<file path="src/rtl/raster_tri_scheduler_pkg.sv">
// Shared types for the triangle front-end scheduler.
//   vertex_t         : one screen-space vertex
//   triangle_setup_t : result of triangle_setup, valid=0 marks a degenerate triangle
//   tri_packet_t     : three vertices as stored in the input queue
//   setup_state_t / rast_state_t : scheduler FSM encodings
package raster_tri_scheduler_pkg;

    typedef struct packed {
        logic signed [15:0] x;
        logic signed [15:0] y;
        logic        [15:0] z;
    } vertex_t;

    typedef struct packed {
        logic               valid;
        logic signed [31:0] area;
        logic        [15:0] min_x;
        logic        [15:0] min_y;
        logic        [15:0] max_x;
        logic        [15:0] max_y;
    } triangle_setup_t;

    typedef struct packed {
        vertex_t v0;
        vertex_t v1;
        vertex_t v2;
    } tri_packet_t;

    typedef enum logic {S_IDLE, S_WAIT} setup_state_t;
    typedef enum logic {R_IDLE, R_BUSY} rast_state_t;

endpackage

</file>
<file path="src/rtl/raster_tri_scheduler_if.sv">
// Handshake bundle between the scheduler, the vertex source and the external
// triangle_setup / rasterizer units.
//   master : the scheduler (accepts triangles, drives the start pulses)
//   slave  : the surrounding environment
interface raster_tri_scheduler_if;
    import raster_tri_scheduler_pkg::*;

    vertex_t         v0, v1, v2;
    logic            tri_valid;
    logic            tri_ready;
    vertex_t         setup_v0, setup_v1, setup_v2;
    logic            setup_start;
    triangle_setup_t setup_result;
    logic            setup_done;
    triangle_setup_t rast_tri;
    logic            rast_start;
    logic            rast_done;

    modport master (
        input  v0, v1, v2, tri_valid,
        output tri_ready,
        output setup_v0, setup_v1, setup_v2, setup_start,
        input  setup_result, setup_done,
        output rast_tri, rast_start,
        input  rast_done
    );

    modport slave (
        output v0, v1, v2, tri_valid,
        input  tri_ready,
        input  setup_v0, setup_v1, setup_v2, setup_start,
        output setup_result, setup_done,
        input  rast_tri, rast_start,
        output rast_done
    );
endinterface

</file>
<file path="src/rtl/raster_tri_scheduler_sync_fifo.sv">
// celery_sync_fifo: single-clock show-ahead FIFO, element type and depth
// parametrised, synchronous active-high reset.
//   wr_en/wr_data : push (ignored when full)
//   rd_en/rd_data : pop; rd_data always shows the head entry
//   full/empty/count : occupancy
module celery_sync_fifo #(
    parameter type T        = logic [7:0],
    parameter int  DEPTH    = 4,
    localparam int PTR_W    = (DEPTH > 1) ? $clog2(DEPTH) : 1,
    localparam int CNT_W    = $clog2(DEPTH + 1)
) (
    input  logic             clk,
    input  logic             rst,
    input  logic             wr_en,
    input  T                 wr_data,
    input  logic             rd_en,
    output T                 rd_data,
    output logic             full,
    output logic             empty,
    output logic [CNT_W-1:0] count
);

    T                 mem [DEPTH];
    logic [PTR_W-1:0] wr_ptr;
    logic [PTR_W-1:0] rd_ptr;
    logic             wr_ok;
    logic             rd_ok;

    function automatic logic [PTR_W-1:0] ptr_inc(input logic [PTR_W-1:0] p);
        return (p == PTR_W'(DEPTH - 1)) ? '0 : p + PTR_W'(1);
    endfunction

    assign full    = (count == CNT_W'(DEPTH));
    assign empty   = (count == '0);
    assign wr_ok   = wr_en && !full;
    assign rd_ok   = rd_en && !empty;
    assign rd_data = mem[rd_ptr];

    always_ff @(posedge clk) begin
        if (wr_ok) begin
            mem[wr_ptr] <= wr_data;
        end
    end

    always_ff @(posedge clk) begin
        if (rst) begin
            wr_ptr <= '0;
            rd_ptr <= '0;
            count  <= '0;
        end else begin
            if (wr_ok) wr_ptr <= ptr_inc(wr_ptr);
            if (rd_ok) rd_ptr <= ptr_inc(rd_ptr);
            case ({wr_ok, rd_ok})
                2'b10:   count <= count + CNT_W'(1);
                2'b01:   count <= count - CNT_W'(1);
                default: count <= count;
            endcase
        end
    end

endmodule

</file>
<file path="src/rtl/raster_tri_scheduler.sv">
// Multi-triangle front-end scheduler. Queues incoming triangles, overlaps setup
// of the next triangle with rasterization of the current one through a small
// setup-result buffer, drops degenerate triangles, preserves arrival order.
//   clk, rst     : clock, synchronous active-high reset
//   bus (master) : vertex input handshake, setup and rasterizer start/done
//   busy         : anything queued, buffered, in flight or about to start
//   tri_count    : triangles issued to the rasterizer (saturating)
//   degen_count  : triangles dropped as degenerate (saturating)
// Build option: define RAST_SCHED_STATS_EN to enable the statistics counters;
// otherwise both counter outputs are tied to 0.
//
// state  | meaning
// S_IDLE | setup unit free, may issue when queue has data and buffer has room
// S_WAIT | one triangle in triangle_setup, waiting for setup_done
// R_IDLE | rasterizer free, issues when setup buffer has data
// R_BUSY | rasterizer working on rast_tri, waiting for rast_done
module raster_tri_scheduler
    import raster_tri_scheduler_pkg::*;
#(
    parameter int QUEUE_DEPTH     = 4,
    parameter int SETUP_BUF_DEPTH = 2,
    parameter int STAT_WIDTH      = 32
) (
    input  logic                  clk,
    input  logic                  rst,
    raster_tri_scheduler_if.master bus,
    output logic                  busy,
    output logic [STAT_WIDTH-1:0] tri_count,
    output logic [STAT_WIDTH-1:0] degen_count
);

    localparam int Q_CW  = $clog2(QUEUE_DEPTH + 1);
    localparam int SB_CW = $clog2(SETUP_BUF_DEPTH + 1);

    setup_state_t    s_state, s_next;
    rast_state_t     r_state, r_next;

    tri_packet_t     q_wr, q_rd;
    logic            q_push, q_pop, q_full, q_empty;
    logic [Q_CW-1:0] q_count;

    triangle_setup_t  sb_rd;
    logic             sb_push, sb_pop, sb_full, sb_empty;
    logic [SB_CW-1:0] sb_count;

    logic setup_start_r;
    logic rast_start_r;

    assign q_wr          = '{v0: bus.v0, v1: bus.v1, v2: bus.v2};
    assign q_push        = bus.tri_valid && !q_full;
    assign bus.tri_ready = !q_full;

    celery_sync_fifo #(.T(tri_packet_t), .DEPTH(QUEUE_DEPTH)) u_tri_queue (
        .clk     (clk),
        .rst     (rst),
        .wr_en   (q_push),
        .wr_data (q_wr),
        .rd_en   (q_pop),
        .rd_data (q_rd),
        .full    (q_full),
        .empty   (q_empty),
        .count   (q_count)
    );

    celery_sync_fifo #(.T(triangle_setup_t), .DEPTH(SETUP_BUF_DEPTH)) u_setup_buf (
        .clk     (clk),
        .rst     (rst),
        .wr_en   (sb_push),
        .wr_data (bus.setup_result),
        .rd_en   (sb_pop),
        .rd_data (sb_rd),
        .full    (sb_full),
        .empty   (sb_empty),
        .count   (sb_count)
    );

    always_ff @(posedge clk) begin
        if (rst) begin
            s_state <= S_IDLE;
            r_state <= R_IDLE;
        end else begin
            s_state <= s_next;
            r_state <= r_next;
        end
    end

    // Only one setup can be in flight and it lives in S_WAIT, so in S_IDLE the
    // "buffered + in flight < depth" reservation reduces to a non-full buffer.
    always_comb begin
        s_next  = s_state;
        q_pop   = 1'b0;
        sb_push = 1'b0;
        case (s_state)
            S_IDLE: begin
                if (!q_empty && !sb_full) begin
                    q_pop  = 1'b1;
                    s_next = S_WAIT;
                end
            end
            S_WAIT: begin
                if (bus.setup_done) begin
                    sb_push = bus.setup_result.valid;
                    s_next  = S_IDLE;
                end
            end
            default: s_next = S_IDLE;
        endcase
    end

    always_comb begin
        r_next = r_state;
        sb_pop = 1'b0;
        case (r_state)
            R_IDLE: begin
                if (!sb_empty) begin
                    sb_pop = 1'b1;
                    r_next = R_BUSY;
                end
            end
            R_BUSY: begin
                if (bus.rast_done) r_next = R_IDLE;
            end
            default: r_next = R_IDLE;
        endcase
    end

    always_ff @(posedge clk) begin
        if (rst) begin
            setup_start_r <= 1'b0;
            rast_start_r  <= 1'b0;
            bus.setup_v0  <= '0;
            bus.setup_v1  <= '0;
            bus.setup_v2  <= '0;
            bus.rast_tri  <= '0;
        end else begin
            setup_start_r <= q_pop;
            rast_start_r  <= sb_pop;
            if (q_pop) begin
                bus.setup_v0 <= q_rd.v0;
                bus.setup_v1 <= q_rd.v1;
                bus.setup_v2 <= q_rd.v2;
            end
            if (sb_pop) begin
                bus.rast_tri <= sb_rd;
            end
        end
    end

    assign bus.setup_start = setup_start_r;
    assign bus.rast_start  = rast_start_r;

    assign busy = (q_count != '0) || (s_state == S_WAIT) || (sb_count != '0) ||
                  (r_state == R_BUSY) || setup_start_r || rast_start_r;

`ifdef RAST_SCHED_STATS_EN
    always_ff @(posedge clk) begin
        if (rst) begin
            tri_count   <= '0;
            degen_count <= '0;
        end else begin
            if (sb_pop && (tri_count != '1)) begin
                tri_count <= tri_count + STAT_WIDTH'(1);
            end
            if ((s_state == S_WAIT) && bus.setup_done && !bus.setup_result.valid &&
                (degen_count != '1)) begin
                degen_count <= degen_count + STAT_WIDTH'(1);
            end
        end
    end
`else
    assign tri_count   = '0;
    assign degen_count = '0;
`endif

endmodule

</file>
<file path="src/flat_wrapper.sv">
// flat-port wrapper written by rule: the top's interface ports become plain ports
module raster_tri_scheduler_flat import raster_tri_scheduler_pkg::*;
#(
    parameter int QUEUE_DEPTH     = 4,
    parameter int SETUP_BUF_DEPTH = 2,
    parameter int STAT_WIDTH      = 32
)
  (clk, rst, busy, tri_count, degen_count, bus_v0, bus_v1, bus_v2, bus_tri_valid, bus_tri_ready, bus_setup_v0, bus_setup_v1, bus_setup_v2, bus_setup_start, bus_setup_result, bus_setup_done, bus_rast_tri, bus_rast_start, bus_rast_done);
  raster_tri_scheduler_if bus_i ();
  input  logic clk;
  input  logic rst;
  output logic busy;
  output logic [STAT_WIDTH-1:0] tri_count;
  output logic [STAT_WIDTH-1:0] degen_count;
  input wire logic [$bits(bus_i.v0)-1:0] bus_v0;
  input wire logic [$bits(bus_i.v1)-1:0] bus_v1;
  input wire logic [$bits(bus_i.v2)-1:0] bus_v2;
  input wire logic [$bits(bus_i.tri_valid)-1:0] bus_tri_valid;
  output wire logic [$bits(bus_i.tri_ready)-1:0] bus_tri_ready;
  output wire logic [$bits(bus_i.setup_v0)-1:0] bus_setup_v0;
  output wire logic [$bits(bus_i.setup_v1)-1:0] bus_setup_v1;
  output wire logic [$bits(bus_i.setup_v2)-1:0] bus_setup_v2;
  output wire logic [$bits(bus_i.setup_start)-1:0] bus_setup_start;
  input wire logic [$bits(bus_i.setup_result)-1:0] bus_setup_result;
  input wire logic [$bits(bus_i.setup_done)-1:0] bus_setup_done;
  output wire logic [$bits(bus_i.rast_tri)-1:0] bus_rast_tri;
  output wire logic [$bits(bus_i.rast_start)-1:0] bus_rast_start;
  input wire logic [$bits(bus_i.rast_done)-1:0] bus_rast_done;
  assign bus_i.v0 = bus_v0;
  assign bus_i.v1 = bus_v1;
  assign bus_i.v2 = bus_v2;
  assign bus_i.tri_valid = bus_tri_valid;
  assign bus_tri_ready = bus_i.tri_ready;
  assign bus_setup_v0 = bus_i.setup_v0;
  assign bus_setup_v1 = bus_i.setup_v1;
  assign bus_setup_v2 = bus_i.setup_v2;
  assign bus_setup_start = bus_i.setup_start;
  assign bus_i.setup_result = bus_setup_result;
  assign bus_i.setup_done = bus_setup_done;
  assign bus_rast_tri = bus_i.rast_tri;
  assign bus_rast_start = bus_i.rast_start;
  assign bus_i.rast_done = bus_rast_done;
  raster_tri_scheduler #(.QUEUE_DEPTH(QUEUE_DEPTH), .SETUP_BUF_DEPTH(SETUP_BUF_DEPTH), .STAT_WIDTH(STAT_WIDTH)) u_core (.clk(clk), .rst(rst), .bus(bus_i), .busy(busy), .tri_count(tri_count), .degen_count(degen_count));
endmodule
</file>
<file path="config.mk">
export PLATFORM = asap7
export DESIGN_NAME = raster_tri_scheduler_flat
export DESIGN_NICKNAME = d
export VERILOG_FILES = /design/src/rtl/raster_tri_scheduler_pkg.sv /design/src/rtl/raster_tri_scheduler_if.sv /design/src/rtl/raster_tri_scheduler_sync_fifo.sv /design/src/rtl/raster_tri_scheduler.sv /design/src/flat_wrapper.sv
export SDC_FILE = /design/constraint.sdc
export NUM_CORES = 1
export LEC_CHECK = 0
export ABC_AREA = 0
export BUFFER_PORTS_ARGS = -buffer_cell BUFx2_ASAP7_75t_R
export CORE_MARGIN = 1.2
export CORE_UTILIZATION = 45
export CORNER = BC
export DETAILED_ROUTE_END_ITERATION = 12
export GPL_ROUTABILITY_DRIVEN = 1
export PLACE_DENSITY_LB_ADDON = 0.15
export SLEW_MARGIN = 25
export SYNTH_ARGS = -nofsm -noshare
export SYNTH_HDL_FRONTEND = slang
export SYNTH_SLANG_ARGS = --single-unit
</file>
<file path="constraint.sdc">
# times in ps, capacitances in fF
create_clock -name clk -period 167 [get_ports clk]
set_input_delay 33.4 -clock clk [delete_from_list [all_inputs] [get_ports clk]]
set_output_delay 33.4 -clock clk [all_outputs]
set_load 10 [all_outputs]
</file>
# --- After elaboration in Yosys (flattened, before gate mapping) ---
# Memory sizes are Yosys's and may differ from the RTL's. A register that Yosys moved wholly into a read port is not among the register bits.
# Cells that the tools add are included.
word_totals:
  reg_bits: 15
  ram_bits: 770
  inputBits: 246
  out_inout_bits: 309
  elab_cells: 71
  n_memories: 2
op_classes:
  n_addsub: 8
  n_eq_ne: 8
  n_mux: 20
  bitwise_logic: 2
  n_reduce_logical: 21
mem_list:
  columns: ["name", "words", "word_bits", "read_ports", "rd_clocked_by_memory_dff", "write_ports", "line", "rtl"]
  rows:
  - ["u_core.u_tri_queue.mem", 4, 144, 1, 1, 1, "raster_tri_scheduler_sync_fifo.sv:23", "T mem [DEPTH];"]
  - ["u_core.u_setup_buf.mem", 2, 97, 1, 1, 1, "raster_tri_scheduler_sync_fifo.sv:23", null]
op_table:
  columns: ["operator", "count"]
  rows:
  - ["2-to-1 mux 1 bit", 14]
  - ["== test 2 bit, second input constant", 5]
  - ["adder 2 x 1 -> 2 bit, second input constant", 3]
  - ["logical AND 1 bit", 6]
  - ["case mux 3 bit (2 select lines)", 1]
  - ["nonzero test 2 bit", 3]
  - ["logical OR 1 bit", 5]
  - ["== test 2 x 1 -> 1 bit, second input constant", 2]
  - ["zero test 1 bit", 4]
  - ["2-to-1 mux 2 bit", 2]
  - ["case mux 1 bit (2 select lines)", 2]
  - ["case mux 2 bit (2 select lines)", 1]
  - ["adder 3 x 1 -> 3 bit, second input constant", 1]
  - ["== test 3 bit, second input constant", 1]
  - ["zero test 3 bit", 1]
  - ["nonzero test 3 bit", 1]
  - ["subtractor 3 x 1 -> 3 bit, second input constant", 1]
  - ["adder 1 bit, second input constant", 2]
  - ["zero test 2 bit", 1]
  - ["NOT 1 bit", 2]
  - ["subtractor 2 x 1 -> 2 bit, second input constant", 1]

# --- Longest topological paths before layout ---
# Gate-level depths: netlist (run 1).
logic_depth:
  word_depth: 8
  mapped_depth: 8
  depth_no_buf: 4

# --- Modules after synthesis ---
# Synthesis (run 1) repeated with hierarchy kept, for this count alone.
hier_totals:
  hier_cells: 5179
  hier_area_um2: 662.165
modules_own_cells:
  columns: ["mod", "n_inst", "cells_each", "area_each_um2", "seq_area_each_um2"]
  rows:
  - ["celery_sync_fifo (u_core.u_tri_queue)", 1, 3033, 384.548, 170.586]
  - ["raster_tri_scheduler", 1, 1176, 150.976, 71.442]
  - ["celery_sync_fifo (u_core.u_setup_buf)", 1, 970, 126.642, 58.028]

# --- Worst setup path after synthesis (run 1) ---
# OpenSTA, ideal clock, no wires.
synth_timing:
  kind: "register to register"
  from: "register u_core.s_state"
  to: "memory u_core.u_setup_buf.mem[0][67] (netlist name)"
  setup_time_ps: 15.2
  arrival_time_ps: 177.1
  t_required_ps: 151.8
  slack_ps: -25.2
  stages_incl_launch_ff: 8
  n_path_buf: 3
  synth_period_minus_slack_ps: 192.2
  path_cell_list: "DFFHQNx1 > INVx1 > OA211x2 > BUFx3 > BUFx4f > BUFx3 > AOI21x1 > AO21x1"
synth_via:
  elab_chain_len: 4
synth_rtl:
  columns: ["element", "line", "rtl"]
  rows:
  - ["from (decl)", "raster_tri_scheduler.sv:35", "setup_state_t s_state, s_next;"]
  - ["from (signal assigned)", "raster_tri_scheduler.sv:82", "s_state <= s_next;"]
  - ["2-to-1 mux 1 bit", "raster_tri_scheduler.sv:93", "case (s_state)"]
  - ["logical AND 1 bit", "raster_tri_scheduler_sync_fifo.sv:35", "assign wr_ok = wr_en && !full;"]
  - ["2-to-1 mux 1 bit", "raster_tri_scheduler_sync_fifo.sv:40", "if (wr_ok) begin"]
  - ["2-to-1 mux 1 bit (not written as such)", "raster_tri_scheduler_sync_fifo.sv:41", "mem[wr_ptr] <= wr_data;"]
  - ["to (decl)", "raster_tri_scheduler_sync_fifo.sv:23", null]
# No other way between the ends.

# --- Final worst setup path (run 1) ---
layout_timing:
  from: "register u_core.u_setup_buf.count[1]"
  to: "output busy"
layout_via:
  elab_chain_len: 5
layout_rtl:
  columns: ["element", "line", "rtl"]
  rows:
  - ["from (decl)", "raster_tri_scheduler_sync_fifo.sv:20", "output logic [CNT_W-1:0] count"]
  - ["from (signal assigned)", "raster_tri_scheduler_sync_fifo.sv:54", "2'b10: count <= count + CNT_W'(1);"]
  - ["from (signal assigned)", "raster_tri_scheduler_sync_fifo.sv:55", "2'b01: count <= count - CNT_W'(1);"]
  - ["from (signal assigned)", "raster_tri_scheduler_sync_fifo.sv:56", "default: count <= count;"]
  - ["nonzero test 2 bit", "raster_tri_scheduler.sv:152", "assign busy = (q_count != '0) || (s_state == S_WAIT) || (sb_count != '0) ||"]
  - ["logical OR 1 bit (2 in a row)", "raster_tri_scheduler.sv:152", null]
  - ["logical OR 1 bit (2 in a row)", "raster_tri_scheduler.sv:153", "(r_state == R_BUSY) || setup_start_r || rast_start_r;"]
  - ["to (decl)", "flat_wrapper.sv:12", "output logic busy;"]
# No other way between the ends.

==> qor_table.md, run 1 <==
| Stage | Item | Value |
|---|---|---|
| routing | Vias per std cell | 7.41 |
| worst setup path | Critical path's largest stage delay | 44 ps |
| global routing | Overflow left after global routing | 0 |
| synthesis | Synthesized instance count | 5095 |
| power | Leakage power summed over all cells | 592 nW |
| global routing | GRT Util Overall | 12.5% |
| worst setup path | Setup Crit Path Kind | flip-flop to output port |
| placed design | Count of port buffers added during placement | 490 |
| sta | Worst-case setup margin in the final layout | -88.9 ps |
| power | Power density relative to cell area | 47100 nW/um^2 |
| clocking | Clock transition at the registers of the reported paths | 16 ps |
| final layout | Share of post-route cells with drive strength above 1 | 44.8% |
| routing | Number of iterations in the first detailed-routing pass | 4 |
| global routing | Vias in the first global route | 47800 |
| worst setup path | Destination of the worst register-to-register timing path | u_core.bus.setup_v1[5] |
| synthesis | Most frequently used cell type in the post-synthesis netlist | DFFHQNx1_ASAP7_75t_R |
| global routing | Wire length of the first global-routing pass | 26.6 mm |
| sta | Worst relative slew slack | 48.7% |
| status | Result of the run | finished, violations left |
| routing | Vias after detailed routing | 53500 |
| sta | Final hold viol count | 0 |
| synthesis | Synth cell count leaders | DFFHQNx1_ASAP7_75t_R (1026), INVx1_ASAP7_75t_R (780), AO21x1_ASAP7_75t_R (675) |
| clocking | Clock Latency Late Sink | 85 ps |
| sta | Setup repair after global routing missed its margin | true |
| worst setup path | Number of cells on the worst reg-to-reg path | 12 |
| clocking | Clk sinks | 1026 |
| status | Violations in the final reports | negative setup slack |
| synthesis | Mean area per synthesized cell | 0.129 sq um |
| die | Die X | 40.7 um |
| final layout | Post-layout net count | 7066 |
| synthesis | Cell accounting for the most synthesized area | DFFHQNx1_ASAP7_75t_R |
| die | Die Outline Area | 1650 sq um |
| worst setup path | Critical path's slowest cell | DFFHQNx2_ASAP7_75t_R |
| sta | Fin. max-slew vios | 0 |
| worst setup path | Crit path max fanout | 2 |
| synthesis | Fraction of the yosys area taken by sequential cells | 45.4% |
| sta | Setup-violating endpoint count in the final report | 1266 |
| synthesis | Share of the synthesized area in the top cell type | 45.4% |
| clocking | Total clock buffers created by CTS | 54 |
| clocking | Clock tree from TritonCTS | done |
| sta | Worst clock skew | 9.90 ps |
| placed design | Area of placed instances | 707 sq um |
| die | Effective utilization at floorplan | 45.3% |
| final layout | Utilization after layout | 59.6% |
| worst setup path | CP Capture Type | output port |
| worst hold path | Worst hold path depth | 5 |
| sta | Actual transition at the worst max-transition pin | 164 ps |
| synthesis | Count of different cell masters after synthesis | 34 |
| worst setup path | Arrival time worst endpoint | 223 ps |
| sta | Max Clk Rate | 3910 MHz |
| final layout | Finished Cell Area | 867 sq um |
| worst setup path | Type of origin of the critical path | flip-flop |
| synthesis | Post-synthesis register bit count | 1026 |
| synthesis | Top cells by area in the synthesized netlist | DFFHQNx1_ASAP7_75t_R (45%), OA211x2_ASAP7_75t_R (9.5%), AO21x1_ASAP7_75t_R (9.0%) |
| clocking | Maximum count of clock buffers along a single path | 3 |
| placed design | Final HPWL from detailed placement | 11.4 mm |
| worst hold path | End of the worst hold path | u_core.u_tri_queue.mem[1][133] |
| worst setup path | Reg-to-reg startpoint | u_core.u_tri_queue.count[0] |
| power | Power after layout | 40.8 mW |
| synthesis | Area of the mapped netlist | 659 sq um |
| clocking | H-tree lvl count | 2 |
| routing | Remaining number of nets flagged by the antenna check after routing | 0 |
| run | Count of max-cap constraint violations | 0 |
| die | Number of top-level design ports | 555 |
| routing | DR WL/cell | 2.58 um |
| power | Peak ir drop on the vdd network | 25.6 mV |
| worst hold path | Start point of the worst hold path | bus_v0[37] |
| worst setup path | Crit-path cells | BUFx6f -> AND4x1 -> AND4x1 -> INVx1 -> BUFx6f |
| clocking | Clock Root Buffer | BUFx8_ASAP7_75t_R |
| routing | Drc violations | 0 |
| die | Core outline area | 1450 sq um |
| sta | Final min period | 256 ps |
| die | Placement row count | 141 |
| synthesis | Most instantiated flip-flop cell in the synthesis netlist | DFFHQNx1_ASAP7_75t_R |
| final layout | Area growth from synthesis to layout | 31.6% |
| placed design | Gp weighted congestion | 0.561 |
| worst setup path | Data required time of the critical path | 134 ps |
| routing | Detailed router's first-iteration violation count | 1149 |
| die | DIE HEIGHT | 40.7 um |
| synthesis | Synth warnings | 1 |
| sta | Total negative setup slack | -57426 ps |
| synthesis | Share of synthesized flip-flops with an asynchronous set or reset | 0% |
| global routing | Pin count of the biggest net entering global routing | 65 |
| final layout | Diodes inserted | 0 |
| routing | Total Routed Length | 18.6 mm |
| sta | Crit share post-route | 153% |
| worst hold path | Path category of the worst min-delay check | input pin to flip-flop |
| worst setup path | FF-to-FF setup slack | -79 ps |
| placed design | Minimum setup slack after placement | -38.5 ps |
per-stage QoR:
step                hold WS [ps]  cells
finish                      6.43   7216
global route               0.491   7216
CTS                       0.0189   7095
detailed placement          33.6   5845
global placement            33.6   5845
floorplan                   32.0   5158
timing repair:
item | in CTS | in global routing
gates resized for setup | 693 | 308
hold buffers | 976 | 1
gates cloned | 32 | 69
pin swaps | 32 | 154
setup buffers | 143 | 64
endpoints found under the hold margin | 793 | 1
setup endpoints to repair | 1263 | 1268
cell type report:
cell class              count  area [sq um]
clock inverters             9         0.977
repair buffers           2120           214
multi-input cells        2771           281
well taps                 353          10.3
inverters                 783          35.5
flip-flops and latches   1026           299
tie cells                  64          2.80
clock buffers              90          22.4
fillers                  7123           587
how the worst max path moves through the flow:
stage                     slack (ps)                       endpoint                          from  depth (start not counted)
after floorplan                  -17  u_core.u_tri_queue.mem[2][78]   u_core.u_tri_queue.count[0]                          8
after detailed placement         -39        u_core.bus.setup_v2[36]  u_core.u_tri_queue.rd_ptr[0]                          6
after global placement           -40        u_core.bus.setup_v2[36]  u_core.u_tri_queue.rd_ptr[0]                          6
after CTS                        -95                           busy   u_core.u_tri_queue.count[2]                          6
after global routing             -99                           busy   u_core.u_setup_buf.count[1]                          5
final                            -89                           busy   u_core.u_setup_buf.count[1]                          5
placed cells by master, fill, tap and decap left out, drive strengths merged, types with 4 or more instances in the layout:
cell type and n:
BUF 2210, DFFHQN 1026, INV 791, AO21 675, OA211 538, AOI21 386
AND3 297, NAND2 296, OR3 242, OA21 102, OR2 101, AOI211 97
TIELO 64, AND2 16, NOR2 5, OAI21 4
power breakdown:
part           switching [mW]  internal, mW
clock network            3.37          3.75
logic                    8.56          8.90
registers                1.77          14.5
metal layers:
| layer | share of wire, % | vias up | track usage [%] | wire (um) |
|---|---|---|---|---|
| M4 | 9.7 | 494 | 2.59 | 1800 |
| M5 | 3.3 | 0 | 2.67 | 610 |
| M1 | - | 20400 | - | - |
| M7 | 0 | - | 0 | 0 |
| M6 | 0 | 0 | 0 | 0 |
| M2 | 38 | 29300 | 29.6 | 7130 |
| M3 | 49 | 3262 | 25.8 | 9060 |
flip-flops by register name (all words and copies together) (netlist names), 3 cells and up:
register / flops
u_core.bus.rast_tri: 97
u_core.bus.setup_v2: 48
u_core.u_tri_queue.count: 3
u_core.u_tri_queue.mem: 576
u_core.bus.setup_v1: 48
u_core.u_setup_buf.mem: 194
u_core.bus.setup_v0: 48
critical path: cells and delay by family, from the launching register on:
kind | cells | cell delay, ps
buffers and inverters | 3 | 41
AND/OR/NAND/NOR | 2 | 53
flip-flops | 1 | 44
logic make-up after synthesis:
group | share of synthesized area, %
AO/OA/AOI/OAI | 29.7
XOR/XNOR | 0.0487
buffers and inverters | 12.0
flip-flops | 45.4
other | 0.00664
AND/OR/NAND/NOR | 12.8
Power figures use the tool's default switching activity.
==> inputs of run 2 (changes only) <==
CORE_UTILIZATION = 54   (was 45)
==> run 2 against run 1 <==
The run still ends with negative setup slack unresolved. Global-route usage increased by 2.2 points. Sequential share of layout area increased by 0.053 points. Combinational power increased by 6%. Flip-flop and latch count unchanged. Maximum frequency increased by 3.3%. Clock power about the same. Non-clock buffer count decreased by 15. Critical path depth unchanged. Critical path type unchanged. Largest power group unchanged. Highest routed layer is now M6.
==> qor_table.md, run 2 (synthesized netlist as in run 1, its figures left out) <==
| Stage | Item | Value | vs previous |
|---|---|---|---|
| routing | Drc violations | 0 | unchanged |
| power | Leakage power summed over all cells | 597 nW | was 592 nW |
| clocking | Clk sinks | 1026 | unchanged |
| worst setup path | Data required time of the critical path | 134 ps | about the same |
| placed design | Placed insts | 5793 | was 5845 |
| worst setup path | CP Capture Type | output port | unchanged |
| routing | Length of routed M4 wiring | 2.38 mm | was 1.80 mm |
| routing | Vias per std cell | 7.66 | was 7.41 |
| status | Result of the run | finished, violations left | unchanged |
| die | Number of top-level design ports | 555 | unchanged |
| global routing | Grt M4 use | 3.26% | was 2.59% |
| worst setup path | Reg-to-reg startpoint | u_core.u_tri_queue.count[0] | unchanged |
| worst setup path | Destination of the worst register-to-register timing path | u_core.u_tri_queue.mem[3][26] | was u_core.bus.setup_v1[5] |
| clocking | Clock tree from TritonCTS | done | unchanged |
| placed design | Gp weighted congestion | 0.584 | was 0.561 |
| power | Fraction of power consumed by the clock network | 17.1% | was 17.5% |
| worst setup path | Number of cells on the worst reg-to-reg path | 10 | was 12 |
| clocking | H-tree lvl count | 2 | unchanged |
| routing | Remaining number of nets flagged by the antenna check after routing | 0 | unchanged |
| worst setup path | Arrival time worst endpoint | 214 ps | was 223 ps |
| worst setup path | Critical path buffer and inverter count | 3 | unchanged |
| global routing | Wire length of the first global-routing pass | 26.6 mm | about the same |
| final layout | Multi-input gate area in the final layout | 281 sq um | about the same |
| worst setup path | Type of origin of the critical path | flip-flop | unchanged |
| final layout | Largest registers | u_core.u_tri_queue.mem x576, u_core.u_setup_buf.mem x194, u_core.bus.rast_tri x97 | unchanged |
| final layout | Share of post-route cells with drive strength above 1 | 44.5% | was 44.8% |
| placed design | Final HPWL from detailed placement | 10.8 mm | was 11.4 mm |
| final layout | Fill cells | 5589 | was 7123 |
| status | Violations in the final reports | negative setup slack | unchanged |
| die | Core outline area | 1200 sq um | was 1450 sq um |
| sta | Worst clock skew | 9.21 ps | was 9.90 ps |
| clocking | Clock transition at the registers of the reported paths | 15 ps | was 16 ps |
| routing | Total Routed Length | 18.8 mm | was 18.6 mm |
| global routing | M3 track demand over resource in global routing | 31.2% | was 25.8% |
| sta | Worst relative slew slack | 63.0% | was 48.7% |
| worst setup path | Cell family with the largest share of critical-path delay | simple AND/OR/NAND/NOR gates | unchanged |
| power | Part of the power in registers | 38.8% | was 39.8% |
| routing | Vias after detailed routing | 54900 | was 53500 |
| worst setup path | FF-to-FF setup slack | -50 ps | was -79 ps |
| clocking | Total clock buffers created by CTS | 52 | was 54 |
| power | Internal power | 27.8 mW | was 27.1 mW |
| worst setup path | Critical path's largest stage delay | 45 ps | was 44 ps |
| worst hold path | End of the worst hold path | u_core.u_tri_queue.mem[1][26] | was u_core.u_tri_queue.mem[1][133] |
| worst setup path | Setup Crit Path Kind | flip-flop to output port | unchanged |
| power | Switching part of the total | 33.6% | about the same |
| final layout | Non-filler instance count after layout | 7160 | was 7216 |
| worst setup path | Crit-path cells | BUFx6f -> AND4x1 -> AND4x1 -> INVx2 -> BUFx6f | was BUFx6f -> AND4x1 -> AND4x1 -> INVx1 -> BUFx6f |
| worst hold path | Worst hold path depth | 5 | unchanged |
| routing | M3 WL | 9.43 mm | was 9.06 mm |
| routing | Detailed router's first-iteration violation count | 1362 | was 1149 |
| run | Count of max-cap constraint violations | 0 | unchanged |
| worst hold path | Start point of the worst hold path | bus_v2[26] | was bus_v0[37] |
| sta | Final hold viol count | 0 | unchanged |
| sta | Crit share post-route | 148% | was 153% |
| global routing | Busiest metal layer after global routing | M2 | unchanged |
| global routing | GRT Util Overall | 14.7% | was 12.5% |
| die | Die X | 37.3 um | was 40.7 um |
| final layout | Area occupied by registers | 299 sq um | about the same |
| global routing | Pin count of the biggest net entering global routing | 59 | was 65 |
| worst setup path | Crit path max fanout | 2 | unchanged |
| final layout | Most flops, register | u_core.u_tri_queue.mem | unchanged |
| sta | Setup repair after global routing missed its margin | true | unchanged |
| clocking | Clock Latency Late Sink | 83 ps | was 85 ps |
| final layout | Post-layout net count | 7046 | was 7066 |
| power | Power share of the combinational group | 44.1% | was 42.8% |
| die | DIE HEIGHT | 37.3 um | was 40.7 um |
| placed design | Count of port buffers added during placement | 490 | unchanged |
| power | Power density relative to cell area | 48400 nW/um^2 | was 47100 nW/um^2 |
| power | Switching pwr | 14.1 mW | was 13.7 mW |
| power | Peak ir drop on the vdd network | 18.2 mV | was 25.6 mV |
| die | Die Outline Area | 1390 sq um | was 1650 sq um |
| global routing | Overflow left after global routing | 0 | unchanged |
| routing | DR WL/cell | 2.62 um | was 2.58 um |
| global routing | Vias in the first global route | 47900 | was 47800 |
| sta | Fin. max-slew vios | 0 | unchanged |
| global routing | Global Route M2 Usage | 34.0% | was 29.6% |
| clocking | Clock Root Buffer | BUFx8_ASAP7_75t_R | unchanged |
| final layout | Largest register FFs | 576 | unchanged |
| sta | Actual transition at the worst max-transition pin | 118 ps | was 164 ps |
| routing | Sum of routed wire segments on M2 | 6.40 mm | was 7.13 mm |
| clocking | Maximum count of clock buffers along a single path | 3 | unchanged |
| worst setup path | Critical path's slowest cell | DFFHQNx2_ASAP7_75t_R | unchanged |
| sta | Max Clk Rate | 4040 MHz | was 3910 MHz |
| final layout | Most frequent cells in the layout | BUFx2_ASAP7_75t_R (1302), DFFHQNx1_ASAP7_75t_R (1019), INVx1_ASAP7_75t_R (710) | was BUFx2_ASAP7_75t_R (1307), DFFHQNx1_ASAP7_75t_R (1017), INVx1_ASAP7_75t_R (701) |
| final layout | Area growth from synthesis to layout | 31.4% | was 31.6% |
| sta | Final min period | 248 ps | was 256 ps |
| final layout | Leading cell type in the layout, fill and taps excluded | BUFx2_ASAP7_75t_R | unchanged |
| worst hold path | Path category of the worst min-delay check | input pin to flip-flop | unchanged |
| die | Placement row count | 128 | was 141 |
| die | Effective utilization at floorplan | 54.7% | was 45.3% |
| final layout | Diodes inserted | 0 | unchanged |
| sta | Worst-case setup margin in the final layout | -80.8 ps | was -88.9 ps |
| sta | Post-Route Hold Slack | 6.37 ps | was 6.43 ps |
| sta | Setup-violating endpoint count in the final report | 1266 | unchanged |
| routing | Number of iterations in the first detailed-routing pass | 4 | unchanged |
[run 2: final cells by class]
| cell class | instances | share of cell area, % |
|---|---|---|
| flip-flops and latches | 1026 | 34.6 |
| multi-input cells | 2768 | 32.5 |
| repair buffers | 2105 | 24.7 |
| inverters | 783 | 4.09 |
| clock buffers | 84 | 2.55 |
| well taps | 321 | 1.08 |
| tie cells | 64 | 0.324 |
| clock inverters | 9 | 0.170 |
[run 2: routing by layer]
layer	vias up	share of wire [%]
M1	20400	-
M2	29700	34
M3	4268	50
M4	506	13
M5	2	3.0
M6	0	0.0053
M7	-	0
[run 2: how the worst max path moves through the flow]
stage | slack, ps | end | depth (start not counted) | from
after floorplan | -17 | u_core.u_tri_queue.mem[2][78] | 8 | u_core.u_tri_queue.count[0]
after global placement | -37 | u_core.bus.setup_v0[4] | 5 | u_core.u_tri_queue.rd_ptr[0]
after detailed placement | -37 | u_core.bus.setup_v0[37] | 5 | u_core.u_tri_queue.rd_ptr[0]
after CTS | -90 | busy | 5 | u_core.s_state
after global routing | -92 | busy | 5 | u_core.u_tri_queue.count[0]
final | -81 | busy | 5 | u_core.u_setup_buf.count[1]
[run 2: metrics by stage]
stage | power [mW] | worst slack, ps | utilization (%) | cell area (sq um) | setup TNS (ps)
2_1_floorplan | 28.4 | -17.3 | - | 665 | -11544
3_3_place_gp | 30.8 | -37.2 | 58.6 | 705 | -19885
3_5_place_dp | 30.9 | -37.5 | 58.6 | 705 | -20410
4_1_cts | 40.1 | -90.2 | 69.3 | 834 | -34774
5_1_grt | 42.9 | -91.7 | 71.9 | 865 | -47370
6_report | 41.9 | -80.8 | 71.9 | 865 | -39640
[run 2: worst register-to-register path, stage delays in order (launching register included)]
cell and delay, ps:
DFFHQNx1_ASAP7_75t_R 40, BUFx3_ASAP7_75t_R 19, NAND2x2_ASAP7_75t_R 11, OA211x2_ASAP7_75t_R 29, BUFx6f_ASAP7_75t_R 18, BUFx6f_ASAP7_75t_R 15
BUFx6f_ASAP7_75t_R 14, BUFx12f_ASAP7_75t_R 13, BUFx12f_ASAP7_75t_R 17, AND3x1_ASAP7_75t_R 19, AO21x1_ASAP7_75t_R 12
[run 2: power groups by stage]
stage | Combinational [mW] | Clock [mW] | Sequential (mW)
finish | 18.5 | 7.15 | 16.3
global route | 19.1 | 7.38 | 16.4
CTS | 16.7 | 7.15 | 16.2
detailed placement | 14.4 | 0 | 16.5
global placement | 14.3 | 0 | 16.5
floorplan | 12.1 | 0 | 16.4
[run 2: repair_timing]
item                                    4_1_cts  5_1_grt
pin swaps                                    39      110
hold buffers                                960        1
endpoints found under the setup margin     1262     1266
gates resized for setup                     680      295
endpoints found under the hold margin       821        1
cloned                                       38       83
setup buffers                               123       77
==> inputs of run 3 (changes only) <==
ABC_AREA = 1   (was 0)
CORE_MARGIN = unset   (was 1.2)
CORE_UTILIZATION = 53   (was 54)
==> run 3 against run 2 <==
The run still ends with negative setup slack unresolved. Clock skew is 0.35 ps lower. Total power is 9.6% higher. Sequential share of layout area is 0.76 points higher. Sequential power is 7% higher. Synthesized cell count is 5.0% lower. Critical endpoint unchanged. Critical path type unchanged. Synthesized area is 4.3% lower. Largest cell class is now multi-input gates. Largest power group unchanged. Register-to-register slack worse by 27 ps.
==> qor_table.md, run 3 <==
| Stage | Item | Value | vs previous |
|---|---|---|---|
| status | Result of the run | finished, violations left | unchanged |
| status | Violations in the final reports | negative setup slack | unchanged |
| synthesis | Synth cell count leaders | DFFHQNx1_ASAP7_75t_R (1026), AO21x1_ASAP7_75t_R (911), OA21x2_ASAP7_75t_R (877) | was DFFHQNx1_ASAP7_75t_R (1026), INVx1_ASAP7_75t_R (780), AO21x1_ASAP7_75t_R (675) |
| sta | Setup-violating endpoint count in the final report | 1264 | was 1266 |
| worst setup path | FF-to-FF setup slack | -77 ps | was -50 ps |
| sta | Worst-case setup margin in the final layout | -78.3 ps | was -80.8 ps |
| sta | Max Clk Rate | 4080 MHz | was 4040 MHz |
| run | Count of max-cap constraint violations | 0 | unchanged |
| die | Die Outline Area | 1330 sq um | was 1390 sq um |
| placed design | Count of port buffers added during placement | 490 | unchanged |
| clocking | Clock Latency Late Sink | 82 ps | was 83 ps |
| final layout | Largest register FFs | 576 | unchanged |
| final layout | Fill cells | 5389 | was 5589 |
| sta | Final min period | 245 ps | was 248 ps |
| final layout | Share of post-route cells with drive strength above 1 | 53.5% | was 44.5% |
| clocking | Clock Root Buffer | BUFx8_ASAP7_75t_R | unchanged |
| power | Leakage power summed over all cells | 608 nW | was 597 nW |
| final layout | Post-layout net count | 6706 | was 7046 |
| worst setup path | Setup Crit Path Kind | flip-flop to output port | unchanged |
| die | Placement row count | 127 | was 128 |
| routing | Remaining number of nets flagged by the antenna check after routing | 0 | unchanged |
| worst setup path | CP Capture Type | output port | unchanged |
| worst setup path | Type of origin of the critical path | flip-flop | unchanged |
| power | Peak ir drop on the vdd network | 20.6 mV | was 18.2 mV |
| synthesis | Most frequently used cell type in the post-synthesis netlist | DFFHQNx1_ASAP7_75t_R | unchanged |
| die | Die X | 36.5 um | was 37.3 um |
| global routing | Vias in the first global route | 44400 | was 47900 |
| routing | Detailed router's first-iteration violation count | 858 | was 1362 |
| synthesis | Count of different cell masters after synthesis | 25 | was 34 |
| synthesis | Cell accounting for the most synthesized area | DFFHQNx1_ASAP7_75t_R | unchanged |
| final layout | Most frequent cells in the layout | BUFx2_ASAP7_75t_R (1259), DFFHQNx1_ASAP7_75t_R (1021), AO21x1_ASAP7_75t_R (911) | was BUFx2_ASAP7_75t_R (1302), DFFHQNx1_ASAP7_75t_R (1019), INVx1_ASAP7_75t_R (710) |
| die | Core outline area | 1180 sq um | was 1200 sq um |
| placed design | Final HPWL from detailed placement | 9.92 mm | was 10.8 mm |
| worst setup path | Crit path max fanout | 2 | unchanged |
| synthesis | Top cells by area in the synthesized netlist | DFFHQNx1_ASAP7_75t_R (47%), OA21x2_ASAP7_75t_R (14%), AO21x1_ASAP7_75t_R (13%) | was DFFHQNx1_ASAP7_75t_R (45%), OA211x2_ASAP7_75t_R (9.5%), AO21x1_ASAP7_75t_R (9.0%) |
| worst hold path | Path category of the worst min-delay check | input pin to flip-flop | unchanged |
| final layout | Most flops, register | u_core.u_tri_queue.mem | unchanged |
| clocking | Clock transition at the registers of the reported paths | 22 ps | was 15 ps |
| sta | Worst clock skew | 8.85 ps | was 9.21 ps |
| die | Number of top-level design ports | 555 | unchanged |
| synthesis | Synth warnings | 1 | unchanged |
| final layout | Area occupied by registers | 299 sq um | about the same |
| clocking | Clock tree from TritonCTS | done | unchanged |
| worst setup path | Arrival time worst endpoint | 212 ps | was 214 ps |
| worst setup path | Beginning of the critical path | u_core.u_tri_queue.count[2] | was u_core.u_setup_buf.count[1] |
| final layout | Leading cell type in the layout, fill and taps excluded | BUFx2_ASAP7_75t_R | unchanged |
| routing | Vias after detailed routing | 49200 | was 54900 |
| routing | Vias per std cell | 7.22 | was 7.66 |
| global routing | GRT Util Overall | 13.5% | was 14.7% |
| clocking | Maximum count of clock buffers along a single path | 3 | unchanged |
| global routing | Overflow left after global routing | 0 | unchanged |
| routing | Total Routed Length | 16.3 mm | was 18.8 mm |
| final layout | Diodes inserted | 0 | unchanged |
| synthesis | Synthesized instance count | 4838 | was 5095 |
| sta | Final hold viol count | 0 | unchanged |
| sta | Actual transition at the worst max-transition pin | 113 ps | was 118 ps |
| routing | Number of iterations in the first detailed-routing pass | 5 | was 4 |
| global routing | Wire length of the first global-routing pass | 23.7 mm | was 26.6 mm |
| routing | DR WL/cell | 2.38 um | was 2.62 um |
| sta | Post-Route Hold Slack | 4.04 ps | was 6.37 ps |
| synthesis | Post-synthesis register bit count | 1026 | unchanged |
| die | DIE HEIGHT | 36.5 um | was 37.3 um |
| clocking | Clk sinks | 1026 | unchanged |
| power | Power after layout | 45.9 mW | was 41.9 mW |
| die | Effective utilization at floorplan | 53.3% | was 54.7% |
| synthesis | Area of the mapped netlist | 630 sq um | was 659 sq um |
| sta | Worst relative slew slack | 64.6% | was 63.0% |
| sta | Setup repair after global routing missed its margin | true | unchanged |
| final layout | Area growth from synthesis to layout | 34.3% | was 31.4% |
| sta | Fin. max-slew vios | 0 | unchanged |
| final layout | Multi-input gate area in the final layout | 302 sq um | was 281 sq um |
| worst setup path | Number of cells on the worst reg-to-reg path | 13 | was 10 |
| clocking | H-tree lvl count | 2 | unchanged |
| sta | Crit share post-route | 147% | was 148% |
| placed design | Gp weighted congestion | 0.562 | was 0.584 |
| synthesis | Share of the synthesized area in the top cell type | 47.5% | was 45.4% |
| synthesis | Most instantiated flip-flop cell in the synthesis netlist | DFFHQNx1_ASAP7_75t_R | unchanged |
| final layout | Largest registers | u_core.u_tri_queue.mem x576, u_core.u_setup_buf.mem x194, u_core.bus.rast_tri x97 | unchanged |
| synthesis | Share of synthesized flip-flops with an asynchronous set or reset | 0% | unchanged |
| synthesis | Fraction of the yosys area taken by sequential cells | 47.5% | was 45.4% |
| clocking | Total clock buffers created by CTS | 51 | was 52 |
| worst setup path | Destination of the worst register-to-register timing path | u_core.u_tri_queue.mem[0][53] | was u_core.u_tri_queue.mem[3][26] |
| global routing | Pin count of the biggest net entering global routing | 40 | was 59 |
| synthesis | Mean area per synthesized cell | 0.130 sq um | was 0.129 sq um |
| routing | Drc violations | 0 | unchanged |
| worst setup path | Critical path capture point | busy | unchanged |
| worst setup path | Reg-to-reg startpoint | u_core.u_tri_queue.count[1] | was u_core.u_tri_queue.count[0] |
| power | Power density relative to cell area | 54300 nW/um^2 | was 48400 nW/um^2 |
| worst setup path | Data required time of the critical path | 134 ps | about the same |
==> run 3: how the worst min path moves through the flow <==
| stage | startpoint | end | slack [ps] | cells after the start |
|---|---|---|---|---|
| finish | bus_v2[26] | u_core.u_tri_queue.mem[2][26] | 4 | 5 |
| global route | bus_v1[30] | u_core.u_tri_queue.mem[3][78] | -0.09 | 5 |
| CTS | bus_v1[23] | u_core.u_tri_queue.mem[2][71] | 0.2 | 5 |
| detailed placement | u_core.u_setup_buf.mem[0][96] | u_core.u_setup_buf.mem[0][96] | 34 | 1 |
| global placement | u_core.u_setup_buf.mem[0][96] | u_core.u_setup_buf.mem[0][96] | 34 | 1 |
| floorplan | u_core.u_setup_buf.mem[0][96] | u_core.u_setup_buf.mem[0][96] | 33 | 1 |
==> run 3: cell families (layout without fill, tap and decap cells) <==
logic type / count (synthesis) / after routing / share of synthesized area (%)
buf+inv: 804 / 2400 / 7.83
flops: 1026 / 1026 / 47.5
compound gates: 1946 / 1946 / 29.8
other cells: 1 / 64 / 0.00694
simple gates: 1059 / 1061 / 14.9
xor+xnor: 2 / 2 / 0.0509
==> run 3: worst max-delay path, cell delays in order, from the launching register on <==
cell and delay (ps):
DFFHQNx1_ASAP7_75t_R 41, BUFx3_ASAP7_75t_R 18, NAND3x2_ASAP7_75t_R 9, BUFx3_ASAP7_75t_R 14, OR5x1_ASAP7_75t_R 28, BUFx6f_ASAP7_75t_R 17
==> run 3: per-stage QoR <==
step	setup WS (ps)	cells	util [%]	area (sq um)	setup TNS (ps)
final	-78.3	6817	71.6	846	-51233
after global routing	-89.4	6817	71.6	846	-60870
after detailed placement	-35.7	5617	58.1	686	-22457
after CTS	-84.9	6712	68.2	806	-45431
after floorplan	-42.9	4901	-	637	-30377
after global placement	-33.6	5617	58.1	686	-20992
==> run 3: timing repair <==
action / CTS / global route
resized for setup: 699 / 534
setup endpoints to repair: 1257 / 1267
hold endpoints to repair: 786 / 3
hold buffers: 909 / 2
gates cloned: 30 / 57
pin swaps: 13 / 15
setup buffers: 64 / 56
==> run 3: routing by layer <==
metal	wire [um]	vias to the layer above	global-route usage, %
M1	-	19000	-
M2	6000	26900	31.7
M3	8030	2938	27.8
M4	1770	446	3.42
M5	450	0	2.51
M6	0	0	0
M7	0	-	0.0331
==> run 3: layout make-up <==
type	count	share of cell area, %
Clock buffer	79	2.52
Timing Repair Buffer	1945	22.9
Sequential cell	1026	35.4
Multi-Input combinational cell	3009	35.7
Inverter	363	1.97
Clock inverter	13	0.126
Tap cell	318	1.10
Tie cell	64	0.331
==> run 3: power by group <==
| group | switching, mW | leakage, nW | internal (mW) | total [mW] |
|---|---|---|---|---|
| combinational | 10.7 | 435 | 10.9 | 21.6 |
| clock | 3.32 | 21.9 | 3.64 | 6.96 |
| sequential | 2.32 | 151 | 15.1 | 17.4 |
